## config.mk

```make
export PLATFORM = asap7
export DESIGN_NAME = alu_src_sel_pipe
export DESIGN_NICKNAME = d
export VERILOG_FILES = /design/src/rtl/alu_src_pkg.sv /design/src/rtl/alu_src_skid_buf.sv /design/src/rtl/alu_src_sel_pipe.sv
export SDC_FILE = /design/constraint.sdc
export NUM_CORES = 1
export LEC_CHECK = 0
export BUFFER_PORTS_ARGS = -buffer_cell BUFx2_ASAP7_75t_R
export CAP_MARGIN = 10
export CORE_MARGIN = 2
export CORE_UTILIZATION = 45
export CORNER = WC
export CTS_BUF_LIST = BUFx2_ASAP7_75t_R
export DETAILED_ROUTE_END_ITERATION = 16
export PLACE_DENSITY = 0.79
export SKIP_CTS_REPAIR_TIMING = 1
export SYNTH_ARGS = -nofsm -noshare
export SYNTH_HDL_FRONTEND = slang
export SYNTH_SLANG_ARGS = --single-unit
```

## constraint.sdc

```tcl
# times in ps, capacitances in fF
create_clock -name clk -period 450 [get_ports clk]
set_input_delay 67.5 -clock clk [delete_from_list [all_inputs] [get_ports clk]]
set_output_delay 67.5 -clock clk [all_outputs]
set_load 0.5 [all_outputs]
```

## src/rtl/alu_src_pkg.sv

```systemverilog
// ============================================================================
// Module      : alu_src_pkg
// Description : Shared ALU operand-source encodings and select legality helper.
// Revision    : 1.0
// ============================================================================
`default_nettype none

package alu_src_pkg;

   localparam int SRC_PC  = 0;
   localparam int SRC_B   = 1;
   localparam int SRC_A   = 2;
   localparam int SRC_MDR = 3;

   function automatic logic sel_legal(input int unsigned sel, input int unsigned num_src);
      return (sel < num_src);
   endfunction

endpackage

`default_nettype wire

```

## src/rtl/alu_src_skid_buf.sv

```systemverilog
// ============================================================================
// Module      : alu_src_skid_buf
// Description : Two-entry (output + skid) valid/ready stage with registered
//               in_ready, so upstream never sees a path from out_ready.
// Revision    : 1.0
// ============================================================================
`default_nettype none

module alu_src_skid_buf #(
   parameter int DATA_W = 8
) (
   input  logic              clk,
   input  logic              reset,
   input  logic [DATA_W-1:0] in_data,
   input  logic              in_valid,
   output logic              in_ready,
   output logic [DATA_W-1:0] out_data,
   output logic              out_valid,
   input  logic              out_ready
);

   logic              main_valid_q, main_valid_d;
   logic [DATA_W-1:0] main_data_q,  main_data_d;
   logic              skid_valid_q, skid_valid_d;
   logic [DATA_W-1:0] skid_data_q,  skid_data_d;
   logic              accept;
   logic              xfer;

   assign in_ready  = !skid_valid_q;
   assign accept    = in_valid && !skid_valid_q;
   assign xfer      = main_valid_q && out_ready;
   assign out_data  = main_data_q;
   assign out_valid = main_valid_q;

   always_comb begin
      main_valid_d = main_valid_q;
      main_data_d  = main_data_q;
      skid_valid_d = skid_valid_q;
      skid_data_d  = skid_data_q;
      if (xfer) begin
         // A full skid implies no acceptance this cycle, so skid refills main.
         if (skid_valid_q) begin
            main_data_d  = skid_data_q;
            skid_valid_d = 1'b0;
         end else if (accept) begin
            main_data_d  = in_data;
         end else begin
            main_valid_d = 1'b0;
         end
      end else if (accept) begin
         if (main_valid_q) begin
            skid_valid_d = 1'b1;
            skid_data_d  = in_data;
         end else begin
            main_valid_d = 1'b1;
            main_data_d  = in_data;
         end
      end
   end

   always_ff @(posedge clk) begin
      if (reset) begin
         main_valid_q <= 1'b0;
         main_data_q  <= '0;
         skid_valid_q <= 1'b0;
         skid_data_q  <= '0;
      end else begin
         main_valid_q <= main_valid_d;
         main_data_q  <= main_data_d;
         skid_valid_q <= skid_valid_d;
         skid_data_q  <= skid_data_d;
      end
   end

endmodule

`default_nettype wire

```

## src/rtl/alu_src_sel_pipe.sv

```systemverilog
// ============================================================================
// Module      : alu_src_sel_pipe
// Description : Registered NUM_SRC:1 ALU operand selector with valid/ready
//               handshake and sticky illegal-select flag. Define
//               ALU_SRC_SKID_EN to add a skid entry with registered in_ready.
// Revision    : 1.0
// ============================================================================
`default_nettype none

module alu_src_sel_pipe
   import alu_src_pkg::*;
#(
   parameter int WIDTH   = 32,
   parameter int NUM_SRC = 4,
   parameter int SEL_W   = $clog2(NUM_SRC)
) (
   input  logic                     clk,
   input  logic                     reset,
   input  logic [NUM_SRC*WIDTH-1:0] src_bus,
   input  logic [SEL_W-1:0]         sel,
   input  logic                     in_valid,
   output logic                     in_ready,
   output logic [WIDTH-1:0]         out_data,
   output logic [SEL_W-1:0]         out_sel,
   output logic                     out_valid,
   input  logic                     out_ready,
   output logic                     err_sel,
   input  logic                     err_clr
);

   logic [WIDTH-1:0] sel_data;
   logic             sel_ok;
   logic             accept;
   logic             err_sel_q, err_sel_d;

   // No source matches an out-of-range index, so illegal selects yield zero.
   always_comb begin
      sel_data = '0;
      for (int k = 0; k < NUM_SRC; k++) begin
         if (sel == SEL_W'(k)) sel_data = src_bus[k*WIDTH +: WIDTH];
      end
   end

   assign sel_ok = sel_legal(32'(sel), NUM_SRC);
   assign accept = in_valid && in_ready;

`ifdef ALU_SRC_SKID_EN
   logic [SEL_W+WIDTH-1:0] buf_out;

   alu_src_skid_buf #(
      .DATA_W (SEL_W + WIDTH)
   ) u_skid (
      .clk       (clk),
      .reset     (reset),
      .in_data   ({sel, sel_data}),
      .in_valid  (in_valid),
      .in_ready  (in_ready),
      .out_data  (buf_out),
      .out_valid (out_valid),
      .out_ready (out_ready)
   );

   assign out_data = buf_out[WIDTH-1:0];
   assign out_sel  = buf_out[SEL_W+WIDTH-1:WIDTH];
`else
   logic             out_valid_q, out_valid_d;
   logic [WIDTH-1:0] out_data_q,  out_data_d;
   logic [SEL_W-1:0] out_sel_q,   out_sel_d;

   assign in_ready  = !out_valid_q || out_ready;
   assign out_valid = out_valid_q;
   assign out_data  = out_data_q;
   assign out_sel   = out_sel_q;

   always_comb begin
      out_valid_d = out_valid_q;
      out_data_d  = out_data_q;
      out_sel_d   = out_sel_q;
      if (accept) begin
         out_valid_d = 1'b1;
         out_data_d  = sel_data;
         out_sel_d   = sel;
      end else if (out_ready) begin
         out_valid_d = 1'b0;
      end
   end

   always_ff @(posedge clk) begin
      if (reset) begin
         out_valid_q <= 1'b0;
         out_data_q  <= '0;
         out_sel_q   <= '0;
      end else begin
         out_valid_q <= out_valid_d;
         out_data_q  <= out_data_d;
         out_sel_q   <= out_sel_d;
      end
   end
`endif

   // A fresh illegal acceptance outranks a simultaneous clear.
   always_comb begin
      err_sel_d = err_sel_q;
      if (accept && !sel_ok) err_sel_d = 1'b1;
      else if (err_clr)      err_sel_d = 1'b0;
   end

   always_ff @(posedge clk) begin
      if (reset) err_sel_q <= 1'b0;
      else       err_sel_q <= err_sel_d;
   end

   assign err_sel = err_sel_q;

endmodule

`default_nettype wire
```

# After elaboration in Yosys (flattened, before gate mapping)
# Index checks and enable logic that the tools add are counted.
dict set report word_totals {
  output_inout_bits 37
  input_bits 135
  word_cells 17
  regBits 35
}
dict set report op_classes {
  reduce_logical 5
  mux 6
  n_eq_ne 3
}
# cell count
set ops {}
lappend ops {{$mux W32} 4}
lappend ops {{$eq A2 B2 Y1 const B} 2}
lappend ops {{$eq A2 B1 Y1 const B} 1}
lappend ops {{$logic_not A2 Y1} 1}
lappend ops {{$mux W1} 2}
lappend ops {{$reduce_bool A2 Y1} 1}
lappend ops {{$logic_and A1 B1 Y1} 1}
lappend ops {{$logic_not A1 Y1} 1}
lappend ops {{$logic_or A1 B1 Y1} 1}

# Depth between registers and ports, before layout
# Gate-level depths: netlist of run 1.
dict set report depth {
  word_depth 5
  ltp_mapped 7
  mapped_depth_nobuf 4
}

# Least setup slack after synthesis of run 1
# OpenSTA, ideal clock, no wires.
dict set report synth_timing {
  path_kind {register to register}
  startpoint {reg out_valid_q (netlist: out_valid)}
  endpoint {reg out_data_q[11] (netlist: out_data[11])}
  path_slack_ps 138.0
  arrival_time_ps 304.0
  setup_ps 7.9
  synth_period_minus_slack_ps 312.0
  stages_incl_launch_ff 7
  path_buffers 3
  required_ps 442.1
  cell_sequence {DFFHQNx1 > OA21x2 > BUFx3 > BUFx3 > OAI21x1 > OA211x2 > BUFx6f}
}
dict set report synth_between {
  elab_chain_len 3
}
# element line
set synth_lines {}
lappend synth_lines {{start, declared} alu_src_sel_pipe.sv:66} ;# logic out_valid_q, out_valid_d;
lappend synth_lines {{start signal, assigned} alu_src_sel_pipe.sv:94} ;# out_valid_q <= out_valid_d;
lappend synth_lines {{$logic_not A1 Y1} alu_src_sel_pipe.sv:70} ;# assign in_ready = !out_valid_q || out_ready;
lappend synth_lines {{$logic_or A1 B1 Y1} alu_src_sel_pipe.sv:70}
lappend synth_lines {{$logic_and A1 B1 Y1} alu_src_sel_pipe.sv:45} ;# assign accept = in_valid && in_ready;
lappend synth_lines {{end signal, assigned} alu_src_sel_pipe.sv:95} ;# out_data_q <= out_data_d;
lappend synth_lines {{end, declared} alu_src_sel_pipe.sv:67} ;# logic [WIDTH-1:0] out_data_q, out_data_d;
# Every way passes these cells.
# A chain may end at the register's enable or synchronous reset.

# Final worst setup path of run 1
dict set report layout_timing {
  startpoint {in sel[1]}
  endpoint {reg out_data_q[21] (netlist: out_data[21])}
}
dict set report layout_between {
  elab_chain_len 5
  word_cells_on_any_way 8
  classes_between {eq/ne: 3; mux: 4; reduce/logical: 1}
}
# element line
set layout_lines {}
lappend layout_lines {{start, declared} alu_src_sel_pipe.sv:20} ;# input logic [SEL_W-1:0] sel,
lappend layout_lines {{$logic_not A2 Y1} alu_src_sel_pipe.sv:40} ;# if (sel == SEL_W'(k)) sel_data = src_bus[k*WIDTH +: WIDTH];
lappend layout_lines {{$mux W32 (3 in series)} alu_src_sel_pipe.sv:40}
lappend layout_lines {{$mux W32 (*)} alu_src_sel_pipe.sv:40}
# Mark *: on every way between the ends. The rest lies on a longest branch, timed or not.

==> flow_metrics.env, run 1 <==
export IMPL_finalNonFillerCells=609
export IMPL_end_kind="register"
export IMPL_p_leak_nw=579
export IMPL_grt_total_usage=0.0722
export IMPL_finalWeightedCongestion=0.549
export IMPL_drive_above_1_share=0.488
export IMPL_powerDensity_nw_per_um2=3510
export IMPL_swShare=0.295
export IMPL_cts_tree="done"
export IMPL_synth_compound_area_frac=0.319
export IMPL_async_reset_ff_frac=0
export IMPL_cts_buffers=5
export IMPL_nets=675
export IMPL_ys_seq_elements=35
export IMPL_cap_violations=0
export IMPL_grt_max_degree=41
export IMPL_dp_cells=603
export IMPL_min_period_ps=356
export IMPL_rows=35
export IMPL_combPwrFrac=0.382
export IMPL_path_clk_slew_ps=43
export IMPL_synth_area_per_cell_sq_um=0.105
export IMPL_register_area_sq_um=10.2
export IMPL_ys_warn_count=1
export IMPL_rsz0062_at_grt="no"
export IMPL_crit_fanout=33
export IMPL_crit_arrival_ps=407
export IMPL_synth_area_sq_um=42.7
export IMPL_fin_crit_sh=0.791
export IMPL_worst_setup_path_start_kind="primary input"
export IMPL_ir_worst_vdd_uv=1020
export IMPL_clockBufferDepth=2
export IMPL_cts_htree_levels=2
export IMPL_root_buffer="BUFx2"
export IMPL_p_sw_uw=54.4
export IMPL_synth_simple_area_share=0.194
export IMPL_initial_utilization=0.468
export IMPL_io_pins=172
export IMPL_synth_comb_area_leader="compound AO/OA/AOI/OAI gates"
export IMPL_yosys_most_used_dff="DFFHQNx1"
export IMPL_hpwl_um=969
export IMPL_hold_viol=0
export IMPL_setup_tns_ps=0
export IMPL_totalWireLength_mm=1.16
export IMPL_multi_input_area_sq_um=21.9
export IMPL_syn_inst=405
export IMPL_fin_skew_ps=4.70
export IMPL_synth_fa_ha_area_frac=0
export IMPL_outcome="completed"
export IMPL_clock_sinks=35
export IMPL_hold_path_class="primary input to register"
export IMPL_setup_viol=0
export IMPL_clock_power_share=0.173
export IMPL_n_fill_cell=524
export IMPL_first_pass_iters=4
export IMPL_routedWlPerCell_um=1.90
export IMPL_p_int_uw=129
export IMPL_insertion_delay_ps=73
export IMPL_ys_seq_area_frac=0.239
export IMPL_chipHeight_um=13.7
export IMPL_die_x_um=13.7
export IMPL_viasPerCell=6.27
export IMPL_drt_iter0_markers=72
export IMPL_slew_headroom=0.498
export IMPL_sequentialPowerShare=0.445
export IMPL_slew_violations=0
export IMPL_worst_endpoint_required_ps=501
export IMPL_numPortBuffers=169
export IMPL_drtAntennaViolNets=0
export IMPL_ys_types=19
export IMPL_antenna_cells=0
export IMPL_critical_path_class="primary input to register"
export IMPL_core_area_sq_um=91.3
export IMPL_syn_num_nets=540
export IMPL_grt_overflow=0
export IMPL_fmax_mhz=2810
export IMPL_remaining_drc_errors=0
export IMPL_route_vias_total=3816
export IMPL_synth_xor_area_frac=0
export IMPL_grt_pass1_vias=3596
export IMPL_syn_to_final_growth_pct=23.0
export IMPL_grt_pass1_wl_mm=1.79
export IMPL_hold_slack_ps=24.0
export IMPL_worstMarginPinSlew_ps=161
export IMPL_die_area_sq_um=189
[area by class of cell]
| cell class | count | share of cell area |
|---|---|---|
| multi-input cells | 216 | 0.417 |
| clock buffers | 6 | 0.00832 |
| repair buffers | 179 | 0.256 |
| flip-flops and latches | 35 | 0.194 |
| inverters | 102 | 0.0852 |
| well taps | 70 | 0.0388 |
| tie cells | 1 | 0.000832 |
[flip-flops by register name, summed over array words and instances, names as in the netlist]
name       flops
out_sel        2
out_data      32
out_valid      1
[cell usage after synthesis (2+ instances only)]
master    count  area [sq um]
BUFx3         8         0.700
BUFx12f       4          1.05
INVx1       101          4.42
NAND2x1      61          5.34
OR2x2         2         0.175
BUFx6f       19          2.77
DFFHQNx1     35          10.2
BUFx2        18          1.31
OR3x1        20          1.75
OAI21x1      27          3.15
AO21x1       20          1.75
BUFx4f        2         0.233
OA211x2      73          8.51
NOR2x1       10         0.875
[power by group through the flow]
| stage | Sequential, mW | Combinational, mW | Clock, mW |
|---|---|---|---|
| 2_1_floorplan | 0.0846 | 0.0544 | 0 |
| 3_3_place_gp | 0.0848 | 0.0701 | 0 |
| 3_5_place_dp | 0.0849 | 0.0710 | 0 |
| 4_1_cts | 0.0820 | 0.0712 | 0.0330 |
| 5_1_grt | 0.0822 | 0.0748 | 0.0355 |
| 6_report | 0.0819 | 0.0704 | 0.0320 |
[routing by layer]
layer | routed length (um) | vias up | part of all wire | track usage
M5 | 157 | 0 | 0.14 | 0.0590
M1 | - | 1542 | - | -
M4 | 124 | 139 | 0.11 | 0.0363
M2 | 368 | 1858 | 0.32 | 0.129
M3 | 509 | 277 | 0.44 | 0.134
M7 | 0 | - | 0 | 0
M6 | 0 | 0 | 0 | 0
[metrics by stage]
| step | setup slack (ps) | instance area [sq um] | total power, mW | util |
|---|---|---|---|---|
| 2_1_floorplan | 138 | 42.7 | 0.139 | - |
| 4_1_cts | 96.6 | 52.5 | 0.186 | 0.575 |
| 5_1_grt | 85.3 | 52.5 | 0.193 | 0.575 |
| 6_report | 93.8 | 52.5 | 0.184 | 0.575 |
| 3_5_place_dp | 13.4 | 52.1 | 0.156 | 0.570 |
| 3_3_place_gp | 18.3 | 52.1 | 0.155 | 0.570 |
[cells in the final DEF (no fill, tap or decap)]
master,n
BUFx2,177
INVx1,101
OA211x2,73
NAND2x1,61
DFFHQNx1,35
OAI21x1,27
OR3x1,20
AO21x1,20
NOR2x1,10
BUFx6f,4
BUFx3,3
OR2x2,2
OA21x2,1
INVx2,1
AOI21x1,1
NAND2x2,1
TIELOx1,1
BUFx5,1
[worst paths after layout]
path                      from           end  slack [ps]  depth (start not counted)
hold / removal        in_valid     out_valid          24                          3
hold reg to reg   out_data[13]  out_data[13]          91                          2
setup reg to reg     out_valid  out_data[11]         139                          4
setup / recovery        sel[1]  out_data[21]          94                          5
[cells by family (layout without fill, tap and decap cells)]
kind of cell / Yosys count / in the layout
buffers and inverters: 153 / 287
AO/OA/AOI/OAI: 122 / 122
AND/OR/NAND/NOR: 94 / 94
flip-flops: 35 / 35
other: 1 / 1
[worst max-delay path: stages]
cell	delay, ps
BUFx2	68
INVx2	94
OA211x2	95
OR3x1	54
NAND2x2	21
(Power assumes the default switching activity.)
==> run 2, diff against run 1 <==
--- a/config.mk
+++ b/config.mk
@@ -5,6 +5,7 @@
 export SDC_FILE = /design/constraint.sdc
 export NUM_CORES = 1
 export LEC_CHECK = 0
+export ABC_AREA = 1
 export BUFFER_PORTS_ARGS = -buffer_cell BUFx2_ASAP7_75t_R
 export CAP_MARGIN = 10
 export CORE_MARGIN = 2
@@ -12,7 +13,7 @@
 export CORNER = WC
 export CTS_BUF_LIST = BUFx2_ASAP7_75t_R
 export DETAILED_ROUTE_END_ITERATION = 16
-export PLACE_DENSITY = 0.79
+export PLACE_DENSITY = 0.81
 export SKIP_CTS_REPAIR_TIMING = 1
 export SYNTH_ARGS = -nofsm -noshare
 export SYNTH_HDL_FRONTEND = slang
==> constraint.sdc (replaced) <==
# times in ps, capacitances in fF
create_clock -name clk -period 290 [get_ports clk]
set_input_delay 43.5 -clock clk [delete_from_list [all_inputs] [get_ports clk]]
set_output_delay 43.5 -clock clk [all_outputs]
set_load 0.5 [all_outputs]
==> run 2 against run 1 <==
Against the previous run:
- the flow now finishes with violations (negative setup slack)
- critical path depth decreased by 2
- routed wire length grew 13%
- core utilization up 4.8 points
- total power rose by 67%
- non-clock buffer count increased by 13
- first-iteration DRC count is 53% lower
==> flow_metrics.env, run 2 <==
export IMPL_synth_area_sq_um=45.4
export IMPL_drt_iter0_markers=34
export IMPL_swShare=0.340
export IMPL_use_m4=0.0477
export IMPL_routedWlPerCell_um=1.95
export IMPL_rsz0062_at_grt="yes"
export IMPL_die_area_sq_um=197
export IMPL_async_reset_ff_frac=0
export IMPL_worstMarginPinSlew_ps=152
export IMPL_fin_crit_sh=1.00
export IMPL_cts_htree_levels=2
export IMPL_critical_path_class="register to primary output"
export IMPL_hold_path_class="primary input to register"
export IMPL_io_pins=172
export IMPL_totalWireLength_mm=1.32
export IMPL_cap_violations=0
export IMPL_syn_inst=436
export IMPL_ys_seq_area_frac=0.225
export IMPL_grt_busiest_layer="M2"
export IMPL_numPortBuffers=169
export IMPL_nets=740
export IMPL_yosys_area_top_type="DFFHQNx1"
export IMPL_outcome="finished with violations"
export IMPL_ys_top_cells_by_count="INVx1 (102), AOI21x1 (67), NAND2x1 (65)"
export IMPL_crit_arrival_ps=247
export IMPL_min_period_ps=290
export IMPL_syn_to_final_growth_pct=33.3
export IMPL_cts_buffers=5
export IMPL_crit_fanout=3
export IMPL_finalNonFillerCells=676
export IMPL_largest_register_ffs=32
export IMPL_yosysMostFrequentCell="INVx1"
export IMPL_ir_worst_vdd_uv=2110
export IMPL_syn_num_nets=571
export IMPL_fmax_mhz=3450
export IMPL_combPwrFrac=0.413
export IMPL_powerDensity_nw_per_um2=5080
export IMPL_first_pass_iters=3
export IMPL_p_int_uw=203
export IMPL_ys_seq_elements=35
export IMPL_clockBufferDepth=2
export IMPL_grt_total_usage=0.0789
export IMPL_cts_tree="done"
export IMPL_path_cells="NOR2x1, INVx1, BUFx3"
export IMPL_route_vias_total=3942
export IMPL_grt_pass1_vias=3952
export IMPL_finalWeightedCongestion=0.536
export IMPL_sequentialPowerShare=0.423
export IMPL_synth_area_top_cells="DFFHQNx1 (22%), AOI21x1 (17%), NAND2x1 (13%), NAND3x1 (12%), INVx1 (9.8%)"
export IMPL_p_leak_nw=639
export IMPL_yosys_most_used_dff="DFFHQNx1"
export IMPL_path_clk_slew_ps=49
export IMPL_gr_usage_m2=0.143
export IMPL_antenna_cells=0
export IMPL_rows=36
export IMPL_mostFrequentLayoutCells="BUFx2 (178), INVx1 (100), AOI21x1 (67)"
export IMPL_remaining_drc_errors=0
export IMPL_violations="negative setup slack"
export IMPL_cpMaxStageDelayCell="DFFHQNx1"
export IMPL_initial_utilization=0.468
export IMPL_worst_slack_ps=-0.173
export IMPL_slew_violations=0
export IMPL_core_area_sq_um=97.1
export IMPL_final_util=0.624
export IMPL_hold_viol=0
export IMPL_dp_cells=667
export IMPL_synth_area_per_cell_sq_um=0.104
export IMPL_hpwl_mm=1.14
export IMPL_insertion_delay_ps=74
export IMPL_fin_skew_ps=6.72
export IMPL_slew_headroom=0.525
export IMPL_ff2ff_setup_slack_ps=4
export IMPL_setup_viol=1
export IMPL_chipHeight_um=14.0
export IMPL_viasPerCell=5.83
export IMPL_clock_sinks=35
export IMPL_end_kind="primary output"
export IMPL_worst_setup_path_start_kind="register"
export IMPL_die_x_um=14.0
export IMPL_grt_pass1_wl_mm=1.98
export IMPL_grt_max_degree=29
export IMPL_m3_usage=0.138
export IMPL_slowest_delay_ps=101
export IMPL_root_buffer="BUFx2"
export IMPL_drtAntennaViolNets=0
export IMPL_drive_above_1_share=0.387
export IMPL_layout_commonest_cell="BUFx2"
export IMPL_synth_top_area_share=0.225
export IMPL_ys_warn_count=1
export IMPL_clock_power_share=0.163
export IMPL_p_sw_uw=105
export IMPL_ys_types=15
export IMPL_grt_overflow=0
export IMPL_worst_endpoint_required_ps=247
run 2: changes by cell type after synthesis, moves of 5 or more:
cell     previous run  this run
NOR2x1             10        34
AO21x1             20         2
OAI21x1            27         1
NAND3x1             0        34
AOI21x1             1        67
OA211x2            73         0
OR3x1              20         0
BUFx3               8        13
AND3x1              0        31
BUFx6f             19         0
OA21x2              1        32
run 2: power groups by stage:
stage / clock (mW) / combinational [mW] / sequential, mW
2_1_floorplan: 0 / 0.0803 / 0.134
3_3_place_gp: 0 / 0.126 / 0.135
3_5_place_dp: 0 / 0.128 / 0.135
4_1_cts: 0.0516 / 0.128 / 0.130
5_1_grt: 0.0553 / 0.135 / 0.131
6_report: 0.0503 / 0.127 / 0.130
run 2: worst paths after layout:
kind	to	depth (start not counted)	start
max	in_ready	3	out_valid
min	out_data[19]	4	src_bus[83]
max reg2reg	out_sel[1]	5	out_valid
min reg2reg	out_sel[1]	1	out_sel[1]
run 2: area by class of cell:
class	count	area [sq um]
Tap cell	72	2.10
Multi-Input combinational cell	267	28.3
Tie cell	1	0.0437
Fill cell	561	36.6
Sequential cell	35	10.2
Inverter	103	4.55
Timing Repair Buffer	192	14.9
Clock buffer	6	0.437
run 2: cell families (layout without fill, tap and decap cells):
group | Yosys count | after routing | share of synthesized area
and+or+nand+nor | 165 | 165 | 0.372
other | 1 | 1 | 0.000963
buffers and inverters | 133 | 301 | 0.152
DFF | 35 | 35 | 0.225
AOI/OAI and AO/OA | 102 | 102 | 0.250
run 2: routing by layer:
metal	wire length, um	vias up
M1	-	1675
M2	399	1904
M3	544	251
M4	178	112
M5	193	0
M6	0	0
M7	0	-
run 2: worst max-delay path, delay by kind of cell, from the launching register on:
family | cells | cell delay (ps)
flip-flops | 1 | 101
buffers and inverters | 2 | 44
AND/OR/NAND/NOR | 1 | 26
run 2: through the flow:
| stage | cell area (sq um) | setup WS (ps) | TNS, ps | hold slack, ps | power (mW) |
|---|---|---|---|---|---|
| after detailed placement | 59.8 | 1.32 | 0 | 79.6 | 0.263 |
| after floorplan | 45.4 | -21.0 | -640 | 57.3 | 0.214 |
| after global routing | 60.6 | -15.1 | -56.6 | 7.85 | 0.321 |
| after global placement | 59.8 | 4.45 | 0 | 77.7 | 0.260 |
| after CTS | 60.3 | -7.69 | -8.52 | -2.60 | 0.310 |
| final | 60.6 | -0.173 | -0.173 | 13.7 | 0.308 |
==> run 3, diff against run 2 <==
--- a/config.mk
+++ b/config.mk
@@ -6,14 +6,13 @@
 export NUM_CORES = 1
 export LEC_CHECK = 0
 export ABC_AREA = 1
-export BUFFER_PORTS_ARGS = -buffer_cell BUFx2_ASAP7_75t_R
+export BUFFER_PORTS_ARGS = -buffer_cell BUFx4_ASAP7_75t_R
 export CAP_MARGIN = 10
 export CORE_MARGIN = 2
-export CORE_UTILIZATION = 45
+export CORE_UTILIZATION = 30
 export CORNER = WC
 export CTS_BUF_LIST = BUFx2_ASAP7_75t_R
 export DETAILED_ROUTE_END_ITERATION = 16
-export PLACE_DENSITY = 0.81
 export SKIP_CTS_REPAIR_TIMING = 1
 export SYNTH_ARGS = -nofsm -noshare
 export SYNTH_HDL_FRONTEND = slang
==> run 3 against run 2 <==
Against the previous run:
- sequential share of layout area decreased by 1.6 points
- flip-flop and latch count stayed put
- final cell count is 3.6% higher
- clock power rose by 3%
- the run still ends with negative setup slack unresolved
- sequential power barely moved
==> flow_metrics.env, run 3 (synthesis gave the netlist of run 2 again) <==
export IMPL_final_util=0.461
export IMPL_min_period_ps=306
export IMPL_grt_max_degree=27
export IMPL_chipHeight_um=16.3
export IMPL_swShare=0.323
export IMPL_slew_headroom=0.529
export IMPL_syn_to_final_growth_pct=47.2
export IMPL_cpMaxStageDelayCell="DFFHQNx1"
export IMPL_first_pass_iters=4
export IMPL_routedWlPerCell_um=2.06
export IMPL_nets=748
export IMPL_crit_end="out_sel[0]"
export IMPL_setup_tns_ps=-233
export IMPL_crit_fanout=23
export IMPL_fmax_mhz=3260
export IMPL_worst_setup_path_start_kind="register"
export IMPL_violations="negative setup slack"
export IMPL_largest_register_ffs=32
export IMPL_ff2ff_setup_slack_ps=-16
export IMPL_layout_commonest_cell="BUFx4"
export IMPL_slowest_delay_ps=90
export IMPL_p_leak_nw=794
export IMPL_grt_pass1_vias=4034
export IMPL_grt_overflow=0
export IMPL_insertion_delay_ps=78
export IMPL_route_vias_total=4037
export IMPL_worst_slack_ps=-16.4
export IMPL_r2r_end="out_sel[0]"
export IMPL_outcome="finished with violations"
export IMPL_p_sw_uw=107
export IMPL_die_area_sq_um=266
export IMPL_worst_endpoint_required_ps=345
export IMPL_drtAntennaViolNets=0
export IMPL_clockBufferDepth=2
export IMPL_remaining_drc_errors=0
export IMPL_clock_power_share=0.156
export IMPL_setup_viol=32
export IMPL_cts_tree="done"
export IMPL_powerDensity_nw_per_um2=4980
export IMPL_drt_iter0_markers=24
export IMPL_hold_viol=0
export IMPL_finalWeightedCongestion=0.563
export IMPL_wl_m2_um=510
export IMPL_path_clk_slew_ps=48
export IMPL_mostFrequentLayoutCells="BUFx4 (167), INVx1 (99), AOI21x1 (67)"
export IMPL_dp_cells=686
export IMPL_root_buffer="BUFx2"
export IMPL_cts_buffers=5
export IMPL_worstRegToRegCells=6
export IMPL_sequentialPowerShare=0.390
export IMPL_fin_crit_sh=1.06
export IMPL_viasPerCell=5.77
export IMPL_end_kind="register"
export IMPL_placed_area_sq_um=65.4
export IMPL_crit_start="out_valid"
export IMPL_rows=44
export IMPL_cap_violations=0
export IMPL_ir_worst_vdd_uv=1580
export IMPL_core_area_sq_um=145
export IMPL_clock_sinks=35
export IMPL_combPwrFrac=0.454
export IMPL_totalWireLength_mm=1.45
export IMPL_slew_violations=0
export IMPL_antenna_cells=0
export IMPL_cts_htree_levels=2
export IMPL_die_x_um=16.3
export IMPL_grt_total_usage=0.0652
export IMPL_io_pins=172
export IMPL_design_area_sq_um=66.9
export IMPL_route_m3_wl_um=555
export IMPL_critical_path_class="register to register"
export IMPL_fin_skew_ps=7.04
export IMPL_crit_arrival_ps=361
export IMPL_path_cells="BUFx3, OAI21x1, INVx2, BUFx12f, AO21x1, AOI21x1"
export IMPL_initial_utilization=0.313
export IMPL_worstMarginPinSlew_ps=151
export IMPL_hold_path_class="primary input to register"
export IMPL_rsz0062_at_grt="yes"
export IMPL_grt_pass1_wl_mm=2.15
export IMPL_p_int_uw=225
export IMPL_m4_length_um=199
export IMPL_reg2reg_from="out_valid"
export IMPL_drive_above_1_share=0.399
export IMPL_numPortBuffers=169
export IMPL_finalNonFillerCells=700
export IMPL_hpwl_mm=1.22
-- run 3: metal layers --
| layer | GRT usage | up-vias |
|---|---|---|
| M1 | - | 1691 |
| M2 | 0.125 | 1997 |
| M3 | 0.112 | 238 |
| M4 | 0.0435 | 109 |
| M5 | 0.0449 | 2 |
| M6 | 0 | 0 |
| M7 | 0 | - |
-- run 3: worst min-delay path by stage --
stage            startpoint      endpoint  slack, ps  cells past startpoint
3_5_place_dp     out_sel[0]    out_sel[0]         79                      1
3_3_place_gp     out_sel[0]    out_sel[0]         77                      1
4_1_cts         src_bus[21]  out_data[21]        0.4                      3
6_report              reset  out_data[20]         21                      4
2_1_floorplan   src_bus[21]  out_data[21]         57                      2
5_1_grt        src_bus[119]  out_data[23]         15                      4
-- run 3: worst max-delay path, delay by kind of cell, from the launching register on --
kind	cells	cell delay [ps]
buffers and inverters	3	102
flip-flops	1	90
AO/OA/AOI/OAI	3	89
-- run 3: power groups by stage --
stage               logic (mW)  registers (mW)  clock network (mW)
floorplan               0.0803           0.134                   0
global placement         0.148           0.135                   0
detailed placement       0.149           0.135                   0
CTS                      0.149           0.130              0.0544
global route             0.160           0.131              0.0575
finish                   0.151           0.130              0.0518
-- run 3: area by class of cell --
class	count	area (sq um)
clock buffer	6	0.437
fill	828	78.1
inverter	103	4.56
multi-input combinational	267	28.3
sequential	35	10.2
tap	88	2.57
tie	1	0.0437
timing repair buffer	200	20.7
-- run 3: through the flow --
step	power (mW)	setup slack (ps)	hold WS, ps
after floorplan	0.214	-21.0	57.3
after global placement	0.283	-25.5	77.4
after detailed placement	0.284	-26.5	79.2
after CTS	0.334	-44.9	0.398
after global routing	0.348	-30.1	14.7
final	0.333	-16.4	21.3
